$ cat config.mk
export PLATFORM = asap7
export DESIGN_NAME = retry_resp_dispatch
export DESIGN_NICKNAME = d
export VERILOG_FILES = /design/src/rtl/retry_dispatch_pkg.sv /design/src/rtl/retry_sync_fifo.sv /design/src/rtl/retry_resp_dispatch.sv
export SDC_FILE = /design/constraint.sdc
export NUM_CORES = 1
export LEC_CHECK = 0
export BUFFER_PORTS_ARGS = -buffer_cell BUFx2_ASAP7_75t_R
export CAP_MARGIN = 20
export CORE_ASPECT_RATIO = 1.5
export CORE_MARGIN = 1.5
export CORE_UTILIZATION = 38
export CORNER = TC
export CTS_CLUSTER_SIZE = 40
export DETAILED_ROUTE_END_ITERATION = 6
export GPL_TIMING_DRIVEN = 1
export HOLD_SLACK_MARGIN = 12.0
export MAX_ROUTING_LAYER = M5
export PLACE_DENSITY = 0.64
export SYNTH_ARGS = -nofsm -noshare
export SYNTH_HDL_FRONTEND = slang
export SYNTH_SLANG_ARGS = --single-unit
$ cat constraint.sdc
# times in ps, capacitances in fF
create_clock -name clk -period 840 [get_ports clk]
set_clock_uncertainty 15 [all_clocks]
set_input_delay 84 -clock clk [delete_from_list [all_inputs] [get_ports clk]]
set_output_delay 84 -clock clk [all_outputs]
set_load 3 [all_outputs]
$ cat src/rtl/retry_dispatch_pkg.sv
// Shared widths and types for the retry response dispatcher.
package retry_dispatch_pkg;
  // Payload width of the Retry Engine feeding this block.
  localparam int PAYLD_BW_DEF = 64;
  localparam int DEST_ID_W    = 4;
  localparam int ERR_CNT_W    = 8;
  localparam int STALL_CNT_W  = 8;

  typedef logic [DEST_ID_W-1:0] grant_t;
endpackage

$ cat src/rtl/retry_sync_fifo.sv
// First-word-fall-through synchronous FIFO, occupancy-counted, power-of-two depth.
module retry_sync_fifo #(
  parameter int W     = 8,
  parameter int DEPTH = 4
) (
  input  logic         clk,
  input  logic         rst,
  input  logic         push,
  input  logic [W-1:0] din,
  input  logic         pop,
  output logic         full,
  output logic         empty,
  output logic [W-1:0] head
);
  localparam int AW = $clog2(DEPTH);
  localparam logic [AW:0] FULL_CNT = (AW+1)'(DEPTH);

  logic [DEPTH-1:0][W-1:0] mem_q, mem_d;
  logic [AW-1:0]           wr_ptr_q, wr_ptr_d, rd_ptr_q, rd_ptr_d;
  logic [AW:0]             cnt_q, cnt_d;
  logic                    do_push, do_pop;

  assign full  = (cnt_q == FULL_CNT);
  assign empty = (cnt_q == '0);
  assign head  = mem_q[rd_ptr_q];

  always_comb begin
    // A pop frees the slot, so a push into a full FIFO is fine in the same cycle.
    do_pop   = pop & !empty;
    do_push  = push & (!full | do_pop);
    mem_d    = mem_q;
    wr_ptr_d = wr_ptr_q;
    rd_ptr_d = rd_ptr_q;
    cnt_d    = cnt_q;
    if (do_push) begin
      mem_d[wr_ptr_q] = din;
      wr_ptr_d        = wr_ptr_q + 1'b1;
    end
    if (do_pop) rd_ptr_d = rd_ptr_q + 1'b1;
    unique case ({do_push, do_pop})
      2'b10:   cnt_d = cnt_q + 1'b1;
      2'b01:   cnt_d = cnt_q - 1'b1;
      default: cnt_d = cnt_q;
    endcase
  end

  always_ff @(posedge clk) begin
    if (rst) begin
      wr_ptr_q <= '0;
      rd_ptr_q <= '0;
      cnt_q    <= '0;
    end else begin
      wr_ptr_q <= wr_ptr_d;
      rd_ptr_q <= rd_ptr_d;
      cnt_q    <= cnt_d;
    end
  end

  always_ff @(posedge clk) mem_q <= mem_d;
endmodule

$ cat src/rtl/retry_resp_dispatch.sv
// Pairs Retry Engine grants with responses in order and delivers each payload
// to the granted destination over a shared bus with one-hot valid/ready.
module retry_resp_dispatch
  import retry_dispatch_pkg::*;
#(
  parameter int PAYLD_BW  = PAYLD_BW_DEF,
  parameter int NUM_DEST  = 16,
  parameter int GNT_DEPTH = 4,
  parameter int PLD_DEPTH = 4,
  parameter int STALL_MAX = 255
) (
  input  logic                 clk,
  input  logic                 rst,
  input  logic                 vld_out_grant,
  input  logic [DEST_ID_W-1:0] grant_des_id,
  output logic                 rdy_out_grant,
  input  logic                 vld_resp_out,
  input  logic [PAYLD_BW-1:0]  payload_out,
  output logic                 rdy_resp_out,
  output logic [NUM_DEST-1:0]  dst_vld,
  input  logic [NUM_DEST-1:0]  dst_rdy,
  output logic [PAYLD_BW-1:0]  dst_payload,
  output logic                 err_bad_dest,
  output logic [ERR_CNT_W-1:0] err_cnt,
  output logic                 stall_flag
);
  localparam logic [DEST_ID_W:0]   NUM_DEST_W  = (DEST_ID_W+1)'(NUM_DEST);
  localparam logic [STALL_CNT_W-1:0] STALL_MAX_W = STALL_CNT_W'(STALL_MAX);

  grant_t              g_head;
  logic [PAYLD_BW-1:0] p_head;
  logic                g_full, g_empty, p_full, p_empty;
  logic                pair_ok, load, bad, fire;
  logic [NUM_DEST-1:0] fire_vec;

  logic                   out_v_q, out_v_d;
  grant_t                 out_id_q, out_id_d;
  logic [PAYLD_BW-1:0]    out_pld_q, out_pld_d;
  logic                   err_bad_q, err_bad_d;
  logic [ERR_CNT_W-1:0]   err_cnt_q, err_cnt_d;
  logic [STALL_CNT_W-1:0] stall_cnt_q, stall_cnt_d;

  assign rdy_out_grant = !g_full;
  assign rdy_resp_out  = !p_full;

  retry_sync_fifo #(.W(DEST_ID_W), .DEPTH(GNT_DEPTH)) u_gnt_fifo (
    .clk(clk), .rst(rst),
    .push(vld_out_grant & !g_full), .din(grant_des_id), .pop(load),
    .full(g_full), .empty(g_empty), .head(g_head)
  );

  retry_sync_fifo #(.W(PAYLD_BW), .DEPTH(PLD_DEPTH)) u_pld_fifo (
    .clk(clk), .rst(rst),
    .push(vld_resp_out & !p_full), .din(payload_out), .pop(load),
    .full(p_full), .empty(p_empty), .head(p_head)
  );

  for (genvar i = 0; i < NUM_DEST; i++) begin : g_dst
    assign dst_vld[i]  = out_v_q & (out_id_q == DEST_ID_W'(i));
    assign fire_vec[i] = dst_vld[i] & dst_rdy[i];
  end

  assign fire         = |fire_vec;
  assign dst_payload  = out_pld_q;
  assign err_bad_dest = err_bad_q;
  assign err_cnt      = err_cnt_q;
  assign stall_flag   = (stall_cnt_q == STALL_MAX_W);

  always_comb begin
    pair_ok   = !g_empty & !p_empty;
    load      = pair_ok & (!out_v_q | fire);
    bad       = ({1'b0, g_head} >= NUM_DEST_W);
    out_v_d   = out_v_q & !fire;
    out_id_d  = out_id_q;
    out_pld_d = out_pld_q;
    // A dropped pair leaves the output slot alone; only a good pair fills it.
    if (load & !bad) begin
      out_v_d   = 1'b1;
      out_id_d  = g_head;
      out_pld_d = p_head;
    end
    err_bad_d = load & bad;
    err_cnt_d = err_cnt_q;
    if (err_bad_d && err_cnt_q != '1) err_cnt_d = err_cnt_q + 1'b1;
    stall_cnt_d = stall_cnt_q;
    if (!out_v_q || fire)              stall_cnt_d = '0;
    else if (stall_cnt_q != STALL_MAX_W) stall_cnt_d = stall_cnt_q + 1'b1;
  end

  always_ff @(posedge clk) begin
    if (rst) begin
      out_v_q     <= 1'b0;
      out_id_q    <= '0;
      out_pld_q   <= '0;
      err_bad_q   <= 1'b0;
      err_cnt_q   <= '0;
      stall_cnt_q <= '0;
    end else begin
      out_v_q     <= out_v_d;
      out_id_q    <= out_id_d;
      out_pld_q   <= out_pld_d;
      err_bad_q   <= err_bad_d;
      err_cnt_q   <= err_cnt_d;
      stall_cnt_q <= stall_cnt_d;
    end
  end
endmodule

After elaboration in Yosys (flattened, before gate mapping):

Cells that the tools add are included.

* bits in registers: 363
* bits in latches: 0
* RAM bits: 0
* memory bits (read-only): 0
* bits of input ports: 88
* output and inout port bits: 92
* logic and storage cells: 129
* memories kept: 0

* add/sub/neg operators: 9
* $mul: 0
* div/mod/pow operators: 0
* $lt $le $gt $ge: 6
* equal/unequal tests: 23
* shifts and indexed selects: 0
* mux-type cells: 13
* bitwise logic cells: 44
* reductions and logical operators: 16

Operators by type and width (count)
* 256-bit bitwise mux: 1
* 64-bit binary-select mux with 2-bit select: 1
* 64-bit demux with 2-bit select: 1
* 64-bit 2-to-1 mux: 2
* 1-bit AND: 41
* 4-bit equality test (second input constant): 8
* 16-bit bitwise mux: 1
* 4-bit by 3-bit equality test with 1-bit output (second input constant): 4
* 16-bit OR reduction: 1
* 2-bit by 3-bit < comparator with 1-bit output (second input constant): 4
* 3-bit case mux with 2 select lines: 2
* 2-bit by 1-bit adder with 2-bit output (second input constant): 4
* 8-bit by 1-bit adder with 8-bit output (second input constant): 1
* 4-bit binary-select mux with 2-bit select: 1
* 4-bit demux with 2-bit select: 1
* 4-bit by 2-bit equality test with 1-bit output (second input constant): 2
* 8-bit equality test (second input constant): 1
* 4-bit 2-to-1 mux: 2
* 8-bit inequality test (second input constant): 1
* 3-bit by 1-bit adder with 3-bit output (second input constant): 2
* 3-bit equality test (second input constant): 2
* 1-bit zero test: 6
* 3-bit zero test: 2
* 3-bit by 1-bit subtractor with 3-bit output (second input constant): 2
* 11 further kinds: 18

Logic depth before layout (Yosys ltp):

Gate-level depths: netlist (run 1).

* depth after elaboration: 11
* gate-level depth with buffers: 10
* mapped depth without buffers: 7

Cells and area by module:

A second synthesis (run 1) with hierarchy kept.

* cell total of the unflattened synthesis: 2202
* area, all modules: 267.689 um^2

By module, submodules not included
* retry_sync_fifo (u_pld_fifo): instances 1, cells an instance 1467, area each 180.690 um^2, sequential area each 76.691 um^2
* retry_resp_dispatch: instances 1, cells an instance 589, area each 69.182 um^2, sequential area each 22.453 um^2
* retry_sync_fifo (u_gnt_fifo): instances 1, cells an instance 146, area each 17.817 um^2, sequential area each 6.707 um^2

Worst setup path before layout (run 1):

OpenSTA, ideal clock, no wires.

* path type: reg-to-reg
* from: register out_v_q
* to: register u_gnt_fifo.rd_ptr_q[1]
* library setup time: 20.2 ps
* data arrival time: 321.0 ps
* data required time: 804.8 ps
* path slack: 483.8 ps
* stages on the path, launching flop included: 10
* path buffers: 2
* clock period less this slack: 356.2 ps
* path through: DFFHQNx1 -> NOR2x2 -> AND4x2 -> AOI211x1 -> AND5x2 -> AO21x2 -> BUFx12f -> BUFx12f -> OAI21x1 -> AND3x2

* longest elaborated chain between the ends: 6
* elaborated cells on any way between the ends: 37
* classes of those cells: bitwise: 35; reduce/logical: 2

Ends and longest elaborated chain
* start, declared: RTL line retry_resp_dispatch.sv:36 `logic out_v_q, out_v_d;`
* start signal, assigned: RTL line retry_resp_dispatch.sv:99 `out_v_q <= out_v_d;`
* 1-bit AND: RTL line retry_resp_dispatch.sv:59 `assign dst_vld[i] = out_v_q & (out_id_q == DEST_ID_W'(i));`
* net dst_vld[12]: RTL line retry_resp_dispatch.sv:20 `output logic [NUM_DEST-1:0] dst_vld,`
* 1-bit AND: RTL line retry_resp_dispatch.sv:60 `assign fire_vec[i] = dst_vld[i] & dst_rdy[i];`
* 16-bit OR reduction: RTL line retry_resp_dispatch.sv:63 `assign fire = |fire_vec;`
* 1-bit OR: RTL line retry_resp_dispatch.sv:71 `load = pair_ok & (!out_v_q | fire);`
* 1-bit AND: RTL line retry_resp_dispatch.sv:71
* 1-bit AND: RTL line retry_sync_fifo.sv:29 `do_pop = pop & !empty;`
* end signal, assigned: RTL line retry_sync_fifo.sv:54 `rd_ptr_q <= rd_ptr_d;`
* end, declared: RTL line retry_sync_fifo.sv:19 `logic [AW-1:0] wr_ptr_q, wr_ptr_d, rd_ptr_q, rd_ptr_d;`

The timed path passes the listed nets, and every way through them passes these cells.
A chain may end at the register's enable or synchronous reset.

Final worst setup path (run 1):

* from: register out_id_q[0]
* to: register out_pld_q[37], in the netlist dst_payload[37]

* longest elaborated chain between the ends: 6
* elaborated cells on any way between the ends: 51
* classes of those cells: eq/ne: 15; bitwise: 34; reduce/logical: 2

Ends and longest elaborated chain
* start, declared: RTL line retry_resp_dispatch.sv:37 `grant_t out_id_q, out_id_d;`
* start signal, assigned: RTL line retry_resp_dispatch.sv:100 `out_id_q <= out_id_d;`
* 4-bit by 1-bit equality test with 1-bit output, or another cell as far along: RTL line retry_resp_dispatch.sv:59
* 1-bit AND: RTL line retry_resp_dispatch.sv:59
* 1-bit AND: RTL line retry_resp_dispatch.sv:60
* 16-bit OR reduction (*): RTL line retry_resp_dispatch.sv:63
* 1-bit OR (*): RTL line retry_resp_dispatch.sv:71
* 1-bit AND (*): RTL line retry_resp_dispatch.sv:71
* end signal, assigned: RTL line retry_resp_dispatch.sv:101 `out_pld_q <= out_pld_d;`
* end, declared: RTL line retry_resp_dispatch.sv:38 `logic [PAYLD_BW-1:0] out_pld_q, out_pld_d;`

Every way passes the cells marked *; elsewhere a longest branch is shown, timed or not.

==> results of run 1 <==
cells by family (layout without fill, tap and decap cells):
kind of cell | Yosys count | in the layout | share of synthesized area [%]
compound gates | 438 | 438 | 18.0
xor+xnor | 10 | 10 | 0.669
buf+inv | 371 | 512 | 10.0
flops | 363 | 363 | 44.2
other cells | 1 | 9 | 0.0182
simple gates | 723 | 723 | 27.2
synth_stat cells:
cell type,number
BUFx3,32
AND5x2,1
BUFx4f,5
NOR2x2,1
AO32x1,1
AOI221x1,2
XOR2x2,4
AND3x2,65
BUFx2,93
OA211x2,139
OR5x1,6
BUFx6f,2
AND2x2,15
TIELOx1,1
AO22x1,1
DFFHQNx1,363
AND5x1,5
AND3x1,36
INVx1,224
NOR2x1,276
OR3x1,82
AO21x1,280
NOR3x1,1
NAND3x1,1
NAND2x1,214
OAI21x1,6
INVx2,1
AO21x2,1
XNOR2x2,6
AND4x2,2
AND4x1,7
OR4x1,5
BUFx12f,14
OR2x2,6
AOI211x1,1
AOI21x1,2
OA21x2,5
stage by stage:
stage | total power [mW] | std cells
floorplan | 1.91 | 1914
global placement | 1.97 | 2176
detailed placement | 1.98 | 2176
CTS | 2.35 | 2279
global route | 2.43 | 2281
finish | 2.34 | 2281
state kept, by name, summed over array words and instances, names as in the netlist:
| name | cells |
|---|---|
| u_pld_fifo.rd_ptr_q | 2 |
| out_v_q | 1 |
| u_pld_fifo.cnt_q | 3 |
| u_pld_fifo.wr_ptr_q | 2 |
| u_gnt_fifo.rd_ptr_q | 2 |
| u_gnt_fifo.wr_ptr_q | 2 |
| u_gnt_fifo.cnt_q | 3 |
| dst_payload | 64 |
| stall_cnt_q | 8 |
| u_pld_fifo.mem_q | 256 |
| u_gnt_fifo.mem_q | 16 |
| out_id_q | 4 |
per-layer routing:
metal  vias up  global-route usage [%]  part of all wire, %
M3         593                    13.8                   47
M4         108                    1.28                  6.8
M7           -                       -                    0
M5           0                    1.57                  2.9
M2        8242                    16.6                   43
M6           0                       -                    0
M1        6454                       -                    -
cell type report:
type | count | area [µm²] | area share (%)
Clock inverter | 3 | 0.583 | 0.224
Clock buffer | 32 | 7.81 | 3.00
Timing Repair Buffer | 252 | 19.1 | 7.33
Sequential cell | 363 | 106 | 40.7
Inverter | 225 | 9.89 | 3.80
Tap cell | 226 | 6.59 | 2.53
Tie cell | 9 | 0.394 | 0.151
Multi-Input combinational cell | 1171 | 110 | 42.2
power by group:
part           switching (mW)  total (mW)  internal [mW]
logic                   0.406       0.874          0.468
clock network           0.177       0.371          0.194
registers               0.187        1.09          0.907
worst max-delay path, stage by stage, from the launching register on:
cell and delay [ps]:
DFFHQNx1 97, INVx1 49, AND5x1 48, AO21x1 20, NOR3x1 24, AO21x2 34, BUFx10 42, OR3x1 64
AND3x2 20
timing repair:
| action | in CTS | in global routing |
|---|---|---|
| hold buffers | 68 | 2 |
| endpoints found under the setup margin | 0 | 0 |
| endpoints found under the hold margin | 268 | 2 |
worst max-delay path by stage:
stage          cells past startpoint                             endpoint
3_3_place_gp                       8         dst_payload[34]$_SDFFE_PP0P_
5_1_grt                            8         dst_payload[38]$_SDFFE_PP0P_
6_report                           8         dst_payload[37]$_SDFFE_PP0P_
3_5_place_dp                       8         dst_payload[35]$_SDFFE_PP0P_
4_1_cts                            8  u_pld_fifo.rd_ptr_q[1]$_SDFFE_PP0P_
2_1_floorplan                      9  u_gnt_fifo.rd_ptr_q[1]$_SDFFE_PP0P_
cells in the final DEF (no fill, tap or decap), types with 6 or more instances in the layout:
cell	count
AND3x2	65
OA211x2	139
NOR2x1	276
AND2x2	15
DFFHQNx1	361
AND4x1	7
INVx1	222
OR3x1	82
NAND2x1	214
AND3x1	36
OAI21x1	6
TIELOx1	9
BUFx2	244
AO21x1	280
OR2x2	6
BUFx16f	18
OR5x1	6
XNOR2x2	6
==> impl_metrics.toml, run 1 <==
[floorplan]
die_w_um = 23.5
dieArea_um2 = 794
core_region_area_um2 = 624
die_y_um = 33.8
initial_utilization_pct = 38.4
ios = 180
rows = 113

[placed_design]
place_congestion = 0.572
place_ws_ps = 373
hpwl_mm = 2.80
post_dp_cell_area_um2 = 247
numPortBuffers = 170

[synth]
synth_seq_cells = 363
syn_area_um2 = 240
ys_types = 37
synth_top_area_share_pct = 44.2
synth.area.top_cells = "DFFHQNx1 (44%), AO21x1 (10%), NOR2x1 (10%)"
synth_cells = 1906
syn_area_per_cell_um2 = 0.126
yosysSeqAreaShare_pct = 44.2
yosys.area.top_type = "DFFHQNx1"
ys_warn_count = 1

[global_route]
grt_pass1_vias = 14400
grt_max_degree = 149
grt_pass1_wl_mm = 7.31
overflow = 0
grt_usage_pct = 8.91

[route]
wl_m3_mm = 2.21
drc = 0
viasPerCell = 6.75
dr.pass1.iters = 4
drt_iter0_markers = 350
postRouteAntennaNets = 0
routedWlPerCell_um = 2.05
drt-total-wl_mm = 4.68
vias = 15400
m2_length_mm = 2.02
m4_length_um = 316

[min_path]
hp-class = "primary input to register"
hold_end = "u_pld_fifo.mem_q[37]$_DFFE_PP_"
min_from = "payload_out[37]"
worstHoldPathCells = 3

[setup_path]
crit_arrival_ps = 566
worstSetupEndpointType = "register"
reg2reg_slack_ps = 339
crit_path_start_kind = "register"
reg2reg_depth = 8
critPathLaunch = "out_id_q[0]$_SDFFE_PP0P_"
critPathMaxFanout = 148
criticalPathCategory = "register to register"
worst_ep_required_time_ps = 905
reg2reg_to = "dst_payload[37]$_SDFFE_PP0P_"
r2r_start = "out_id_q[0]$_SDFFE_PP0P_"

[sta]
period_share_pct = 59.6
slew_headroom_pct = 16.5
rsz0062_at_grt = "false"
maxSlewViolCount = 0
setup_tns_ps = 0
fin_ws_ps = 339
finalHoldViolCount = 0
tightest_slew_ps = 267
period_minus_slack_ps = 501
max_freq_mhz = 2000
setup_violations = 0
timing.hold.ws_ps = 18.6

[cts]
htree_levels = 1
cts_setup_buffers = 0
clock_path_buffers = 3
root_buffer = "BUFx8"
tritoncts = "done"
numCtsBuffers = 20
clk_pin_slew_ps = 18
clk_latency_ps = 92
numClockSinks = 363
cts_resized = 0

[cells_and_area]
fill_cells = 3079
post-route-util_pct = 41.7
nets = 2130
stdcell_area_um2 = 260
antenna_cells = 0
syn_to_final_growth_pct = 8.49
drive_gt1_share_pct = 26.1

[power_and_ir_drop]
power.density_nw_per_um2 = 8990
p_leak_nw = 213
ir_drop_mv = 4.64

[outcome]
status = "finished, final reports clean"

[run]
maxCapViolCount = 0
Power figures use the tool's default switching activity.
==> inputs of run 2 (changes only) <==
Settings changed: PLACE_DENSITY 0.64 to 0.66.
Clock period 840 ps to 410 ps, I/O delays scaled along.
==> impl_metrics.toml, run 2 (synthesis gave the netlist of run 1 again) <==
[outcome]
status = "finished, final reports clean"

[cts]
tritoncts = "done"
numCtsBuffers = 20
htree_levels = 1
clk_latency_ps = 91
clk_pin_slew_ps = 17
clock_path_buffers = 3
numClockSinks = 363
root_buffer = "BUFx8"

[setup_path]
cpPeakStageDelay_ps = 79
criticalPathCategory = "register to register"
reg2reg_depth = 8
crit_path_start_kind = "register"
reg2reg_to = "dst_payload[37]$_SDFFE_PP0P_"
critPathMaxFanout = 42
cpMaxStageDelayCell = "DFFHQNx2"
worstSetupEndpointType = "register"
path_cells = "BUFx4f > OR3x1 > AO21x1 > AND5x2 > AO21x2 > BUFx6f > OR3x1 > AND3x2"
reg2reg_slack_ps = 11
r2r_start = "out_id_q[0]$_SDFFE_PP0P_"
crit_arrival_ps = 466
timing.critical_path.mode_cell = "OR3x1"
worst_ep_required_time_ps = 477

[sta]
setup_violations = 0
setup_tns_ps = 0
period_minus_slack_ps = 399
period_share_pct = 97.2
finalHoldViolCount = 0
max_freq_mhz = 2510
slew_headroom_pct = 39.5
tightest_slew_ps = 194
maxSlewViolCount = 0

[floorplan]
die_w_um = 23.5
ios = 180
initial_utilization_pct = 38.4
die_y_um = 33.8
core_region_area_um2 = 624
rows = 113
dieArea_um2 = 794

[power_and_ir_drop]
power.total_mw = 5.01
intPower_mw = 3.36
power.density_nw_per_um2 = 17600
p_clk_share_pct = 16.3
ir_drop_mv = 5.45
p_leak_nw = 244
p_sw_share_pct = 32.8
sequentialPowerShare_pct = 44.3
p_switching_mw = 1.64
power_frac_comb_pct = 39.4

[route]
viasPerCell = 6.49
drt-total-wl_mm = 4.87
drt_iter0_markers = 297
postRouteAntennaNets = 0
routedWlPerCell_um = 1.89
dr.pass1.iters = 4
vias = 16700
drc = 0

[placed_design]
numPortBuffers = 170
hpwl_mm = 3.04
post_dp_cell_area_um2 = 250
placed_cells = 2194
place_congestion = 0.582

[cells_and_area]
antenna_cells = 0
nets = 2428
largest_reg_flops = 256
mostFrequentLayoutCells = "BUFx2 (513), DFFHQNx1 (357), AO21x1 (280)"
drive_gt1_share_pct = 35.7
fill_cells = 3159
syn_to_final_growth_pct = 19.0
final_cells = 2579
stdcell_area_um2 = 285
post-route-util_pct = 45.7
top_register = "u_pld_fifo.mem_q"
layout_commonest_cell = "BUFx2"

[global_route]
grt_pass1_wl_mm = 7.82
grt_usage_pct = 9.39
gr-usage-m3_pct = 15.6
grt_pass1_vias = 16100
use_m2_pct = 16.5
grt_max_degree = 93
top_usage_layer = "M2"
overflow = 0
m4_usage_pct = 1.09

[min_path]
hp-class = "primary input to register"
worstHoldPathCells = 5
hold_end = "u_pld_fifo.mem_q[29]$_DFFE_PP_"
min_from = "payload_out[29]"

[run]
maxCapViolCount = 0
## run 2: what timing repair did
| item | CTS | global route |
|---|---|---|
| resized for setup | 0 | 10 |
| hold endpoints to repair | 285 | 3 |
| hold buffers | 339 | 2 |
| endpoints found under the setup margin | 0 | 29 |
| setup buffers | 0 | 9 |
## run 2: stage by stage
step | worst slack (ps) | hold slack [ps]
6_report | 11.4 | 15.5
5_1_grt | -0.251 | 12.5
4_1_cts | 9.84 | 12.2
3_5_place_dp | 11.8 | 49.9
3_3_place_gp | 19.3 | 49.2
2_1_floorplan | 53.8 | 34.2
## run 2: per-layer routing
layer,wire (µm),vias up
M5,137,0
M2,2000,8958
M7,0,-
M4,289,108
M6,0,0
M1,-,7050
M3,2440,630
## run 2: power by group through the flow
stage	Sequential, mW	Clock (mW)	Combinational [mW]
3_5_place_dp	2.26	0	1.81
2_1_floorplan	2.21	0	1.71
6_report	2.22	0.814	1.97
5_1_grt	2.25	0.856	2.09
3_3_place_gp	2.26	0	1.79
4_1_cts	2.22	0.829	1.95
## run 2: critical path: cells and delay by family (launching register included)
family          cells  cell delay [ps]
compound gates      2               67
buf+inv             2               72
flops               1               79
simple gates        4              132
## run 2: worst max-delay path by stage
stage,start,slack (ps),endpoint,cells after the start
floorplan,out_v_q$_SDFF_PP0_,54,u_gnt_fifo.rd_ptr_q[1]$_SDFFE_PP0P_,9
finish,out_id_q[0]$_SDFFE_PP0P_,11,dst_payload[37]$_SDFFE_PP0P_,8
CTS,out_id_q[2]$_SDFFE_PP0P_,10,dst_payload[49]$_SDFFE_PP0P_,8
detailed placement,out_id_q[2]$_SDFFE_PP0P_,12,dst_payload[49]$_SDFFE_PP0P_,8
global route,out_id_q[0]$_SDFFE_PP0P_,-0.3,dst_payload[35]$_SDFFE_PP0P_,9
global placement,out_id_q[3]$_SDFFE_PP0P_,19,dst_payload[38]$_SDFFE_PP0P_,8
## run 2: area by class of cell
cell class / instances / area [µm²] / share of cell area [%]
timing repair buffer: 550 / 43.3 / 15.2
tap: 226 / 6.59 / 2.31
clock buffer: 30 / 8.31 / 2.91
clock inverter: 5 / 0.816 / 0.286
inverter: 225 / 9.91 / 3.48
sequential: 363 / 106 / 37.2
multi-input combinational: 1171 / 110 / 38.5
tie: 9 / 0.394 / 0.138
==> inputs of run 3 (changes only) <==
Settings changed: ABC_AREA set to 1.
==> impl_metrics.toml, run 3 <==
[synth]
ys_types = 28
synth_flop_cell = "DFFHQNx1"
synth_most_common_cell = "DFFHQNx1"
syn_area_per_cell_um2 = 0.132
synth.top_cells.by_count = "DFFHQNx1 (363), NOR2x1 (293), AO21x1 (274)"
yosys.area.top_type = "DFFHQNx1"
synth_seq_cells = 363
synth_fa_ha_area_share_pct = 0
synth_top_area_share_pct = 44.8
syn_area_um2 = 236
synth_comb_area_leader = "compound AO/OA/AOI/OAI gates"
synthSimpleGateAreaFrac_pct = 23.9
async_flop_share_pct = 0
yosysSeqAreaShare_pct = 44.8
synth_compound_area_share_pct = 24.1
ys_warn_count = 1
synth.area.top_cells = "DFFHQNx1 (45%), NOR2x1 (11%), AO21x1 (10%)"
synth-xor-area-share_pct = 0.408
synth_cells = 1793

[sta]
maxSlewViolCount = 0
tightest_slew_ps = 244
period_share_pct = 96.2
setup_violations = 0
finalHoldViolCount = 0
slew_headroom_pct = 23.7
timing.hold.ws_ps = 19.7
max_freq_mhz = 2540
rsz0062_at_grt = "false"
setup_tns_ps = 0
period_minus_slack_ps = 394

[global_route]
grt_max_degree = 130
overflow = 0
grt_usage_pct = 9.95
grt_pass1_wl_mm = 7.99
grt_pass1_vias = 16200

[cts]
numCtsBuffers = 20
clock_path_buffers = 3
clk_latency_ps = 94
root_buffer = "BUFx8"
htree_levels = 1
tritoncts = "done"
clk_pin_slew_ps = 20
numClockSinks = 363

[cells_and_area]
antenna_cells = 0
syn_to_final_growth_pct = 20.6
top_register = "u_pld_fifo.mem_q"
final_cells = 2474
fill_cells = 2909
layout_commonest_cell = "BUFx2"
largest_reg_flops = 256
nets = 2326
drive_gt1_share_pct = 35.2
mostFrequentLayoutCells = "BUFx2 (524), DFFHQNx1 (361), NOR2x1 (293)"
stdcell_area_um2 = 285

[placed_design]
numPortBuffers = 170
hpwl_mm = 3.04
place_congestion = 0.585
post_dp_cell_area_um2 = 250
placed_cells = 2089

[power_and_ir_drop]
p_leak_nw = 243
ir_drop_mv = 6.23
power.total_mw = 4.72
power.density_nw_per_um2 = 16600

[floorplan]
dieArea_um2 = 783
die_w_um = 23.3
core_region_area_um2 = 614
ios = 180
die_y_um = 33.5
initial_utilization_pct = 38.4
rows = 112

[route]
drc = 0
routedWlPerCell_um = 2.03
postRouteAntennaNets = 0
viasPerCell = 6.68
drt-total-wl_mm = 5.02
drt_iter0_markers = 266
dr.pass1.iters = 3
vias = 16500

[setup_path]
worstSetupEndpointType = "register"
cpMaxStageDelayCell = "DFFHQNx1"
crit_path_start_kind = "register"
criticalPathCategory = "register to register"
critPathBufInv = 4
timing.critical_path.mode_cell = "OA21x2"
path_cells = "INVx1 > NOR2x1 > INVx3 > NOR2x2 > AO21x1 > NOR3x2 > INVx2 > OAI21x1 > BUFx6f > OA21x2 > OA21x2"
worst_ep_required_time_ps = 468
critPathMaxFanout = 42
cpPeakStageDelay_ps = 66
crit_arrival_ps = 453
worst_path_dominant_cell_family = "compound AO/OA/AOI/OAI gates"

[min_path]
hp-class = "primary input to register"

[run]
maxCapViolCount = 0

[outcome]
status = "finished, final reports clean"
==> run 3: tightest hold or removal path, cell delays in order <==
cell and delay [ps]:
BUFx2 16, BUFx2 19, BUFx2 18, BUFx2 20
AO21x1 21
==> run 3: area by class of cell <==
| class | instances | area, µm² | area share (%) |
|---|---|---|---|
| Clock buffer | 32 | 8.35 | 2.94 |
| Clock inverter | 2 | 0.452 | 0.159 |
| Inverter | 107 | 4.96 | 1.74 |
| Multi-Input combinational cell | 1183 | 114 | 40.1 |
| Sequential cell | 363 | 106 | 37.2 |
| Tap cell | 224 | 6.53 | 2.30 |
| Tie cell | 9 | 0.394 | 0.138 |
| Timing Repair Buffer | 554 | 43.8 | 15.4 |
==> run 3: what timing repair did <==
action                     in CTS  in global routing
setup buffers                   0                  0
hold endpoints to repair      283                  3
gates resized for setup         0                  2
setup endpoints to repair       0                 36
hold buffers                  348                  3
==> run 3: through the flow <==
stage / utilization [%] / setup WS (ps)
2_1_floorplan: - / 37.2
3_3_place_gp: 40.7 / 10.3
3_5_place_dp: 40.7 / 8.79
4_1_cts: 46.3 / 3.99
5_1_grt: 46.3 / 0.862
6_report: 46.3 / 15.8
==> run 3: cells by family after synthesis <==
logic type | count (synthesis)
and+or+nand+nor | 602
xor gates and xnor gates | 6
other | 1
buffers and inverters | 246
AOI/OAI and AO/OA | 575
DFF | 363
==> run 3: path summary, 6_finish.rpt <==
| kind | start | endpoint | slack, ps | cells after the start |
|---|---|---|---|---|
| setup / recovery | out_id_q[2]$_SDFFE_PP0P_ | dst_payload[41]$_SDFFE_PP0P_ | 16 | 11 |
| hold / removal | payload_out[2] | u_pld_fifo.mem_q[130]$_DFFE_PP_ | 20 | 5 |
| setup reg to reg | out_id_q[2]$_SDFFE_PP0P_ | dst_payload[41]$_SDFFE_PP0P_ | 16 | 11 |
| hold reg to reg | stall_cnt_q[3]$_SDFFE_PP0P_ | stall_cnt_q[3]$_SDFFE_PP0P_ | 45 | 1 |
==> run 3: per-layer routing <==
metal	global-route usage (%)	part of all wire (%)	up-vias	routed length (µm)
M2	17.4	40	8983	2020
M6	-	0	0	0
M4	1.59	7.2	104	363
M5	1.35	2.4	0	118
M1	-	-	6777	-
M7	-	0	-	0
M3	16.5	50	669	2520
==> run 3: where the power goes <==
group / total, mW / internal [mW] / switching [mW]
combinational: 1.73 / 0.927 / 0.804
sequential: 2.20 / 1.85 / 0.345
clock: 0.795 / 0.430 / 0.365
total: 4.72 / 3.21 / 1.51
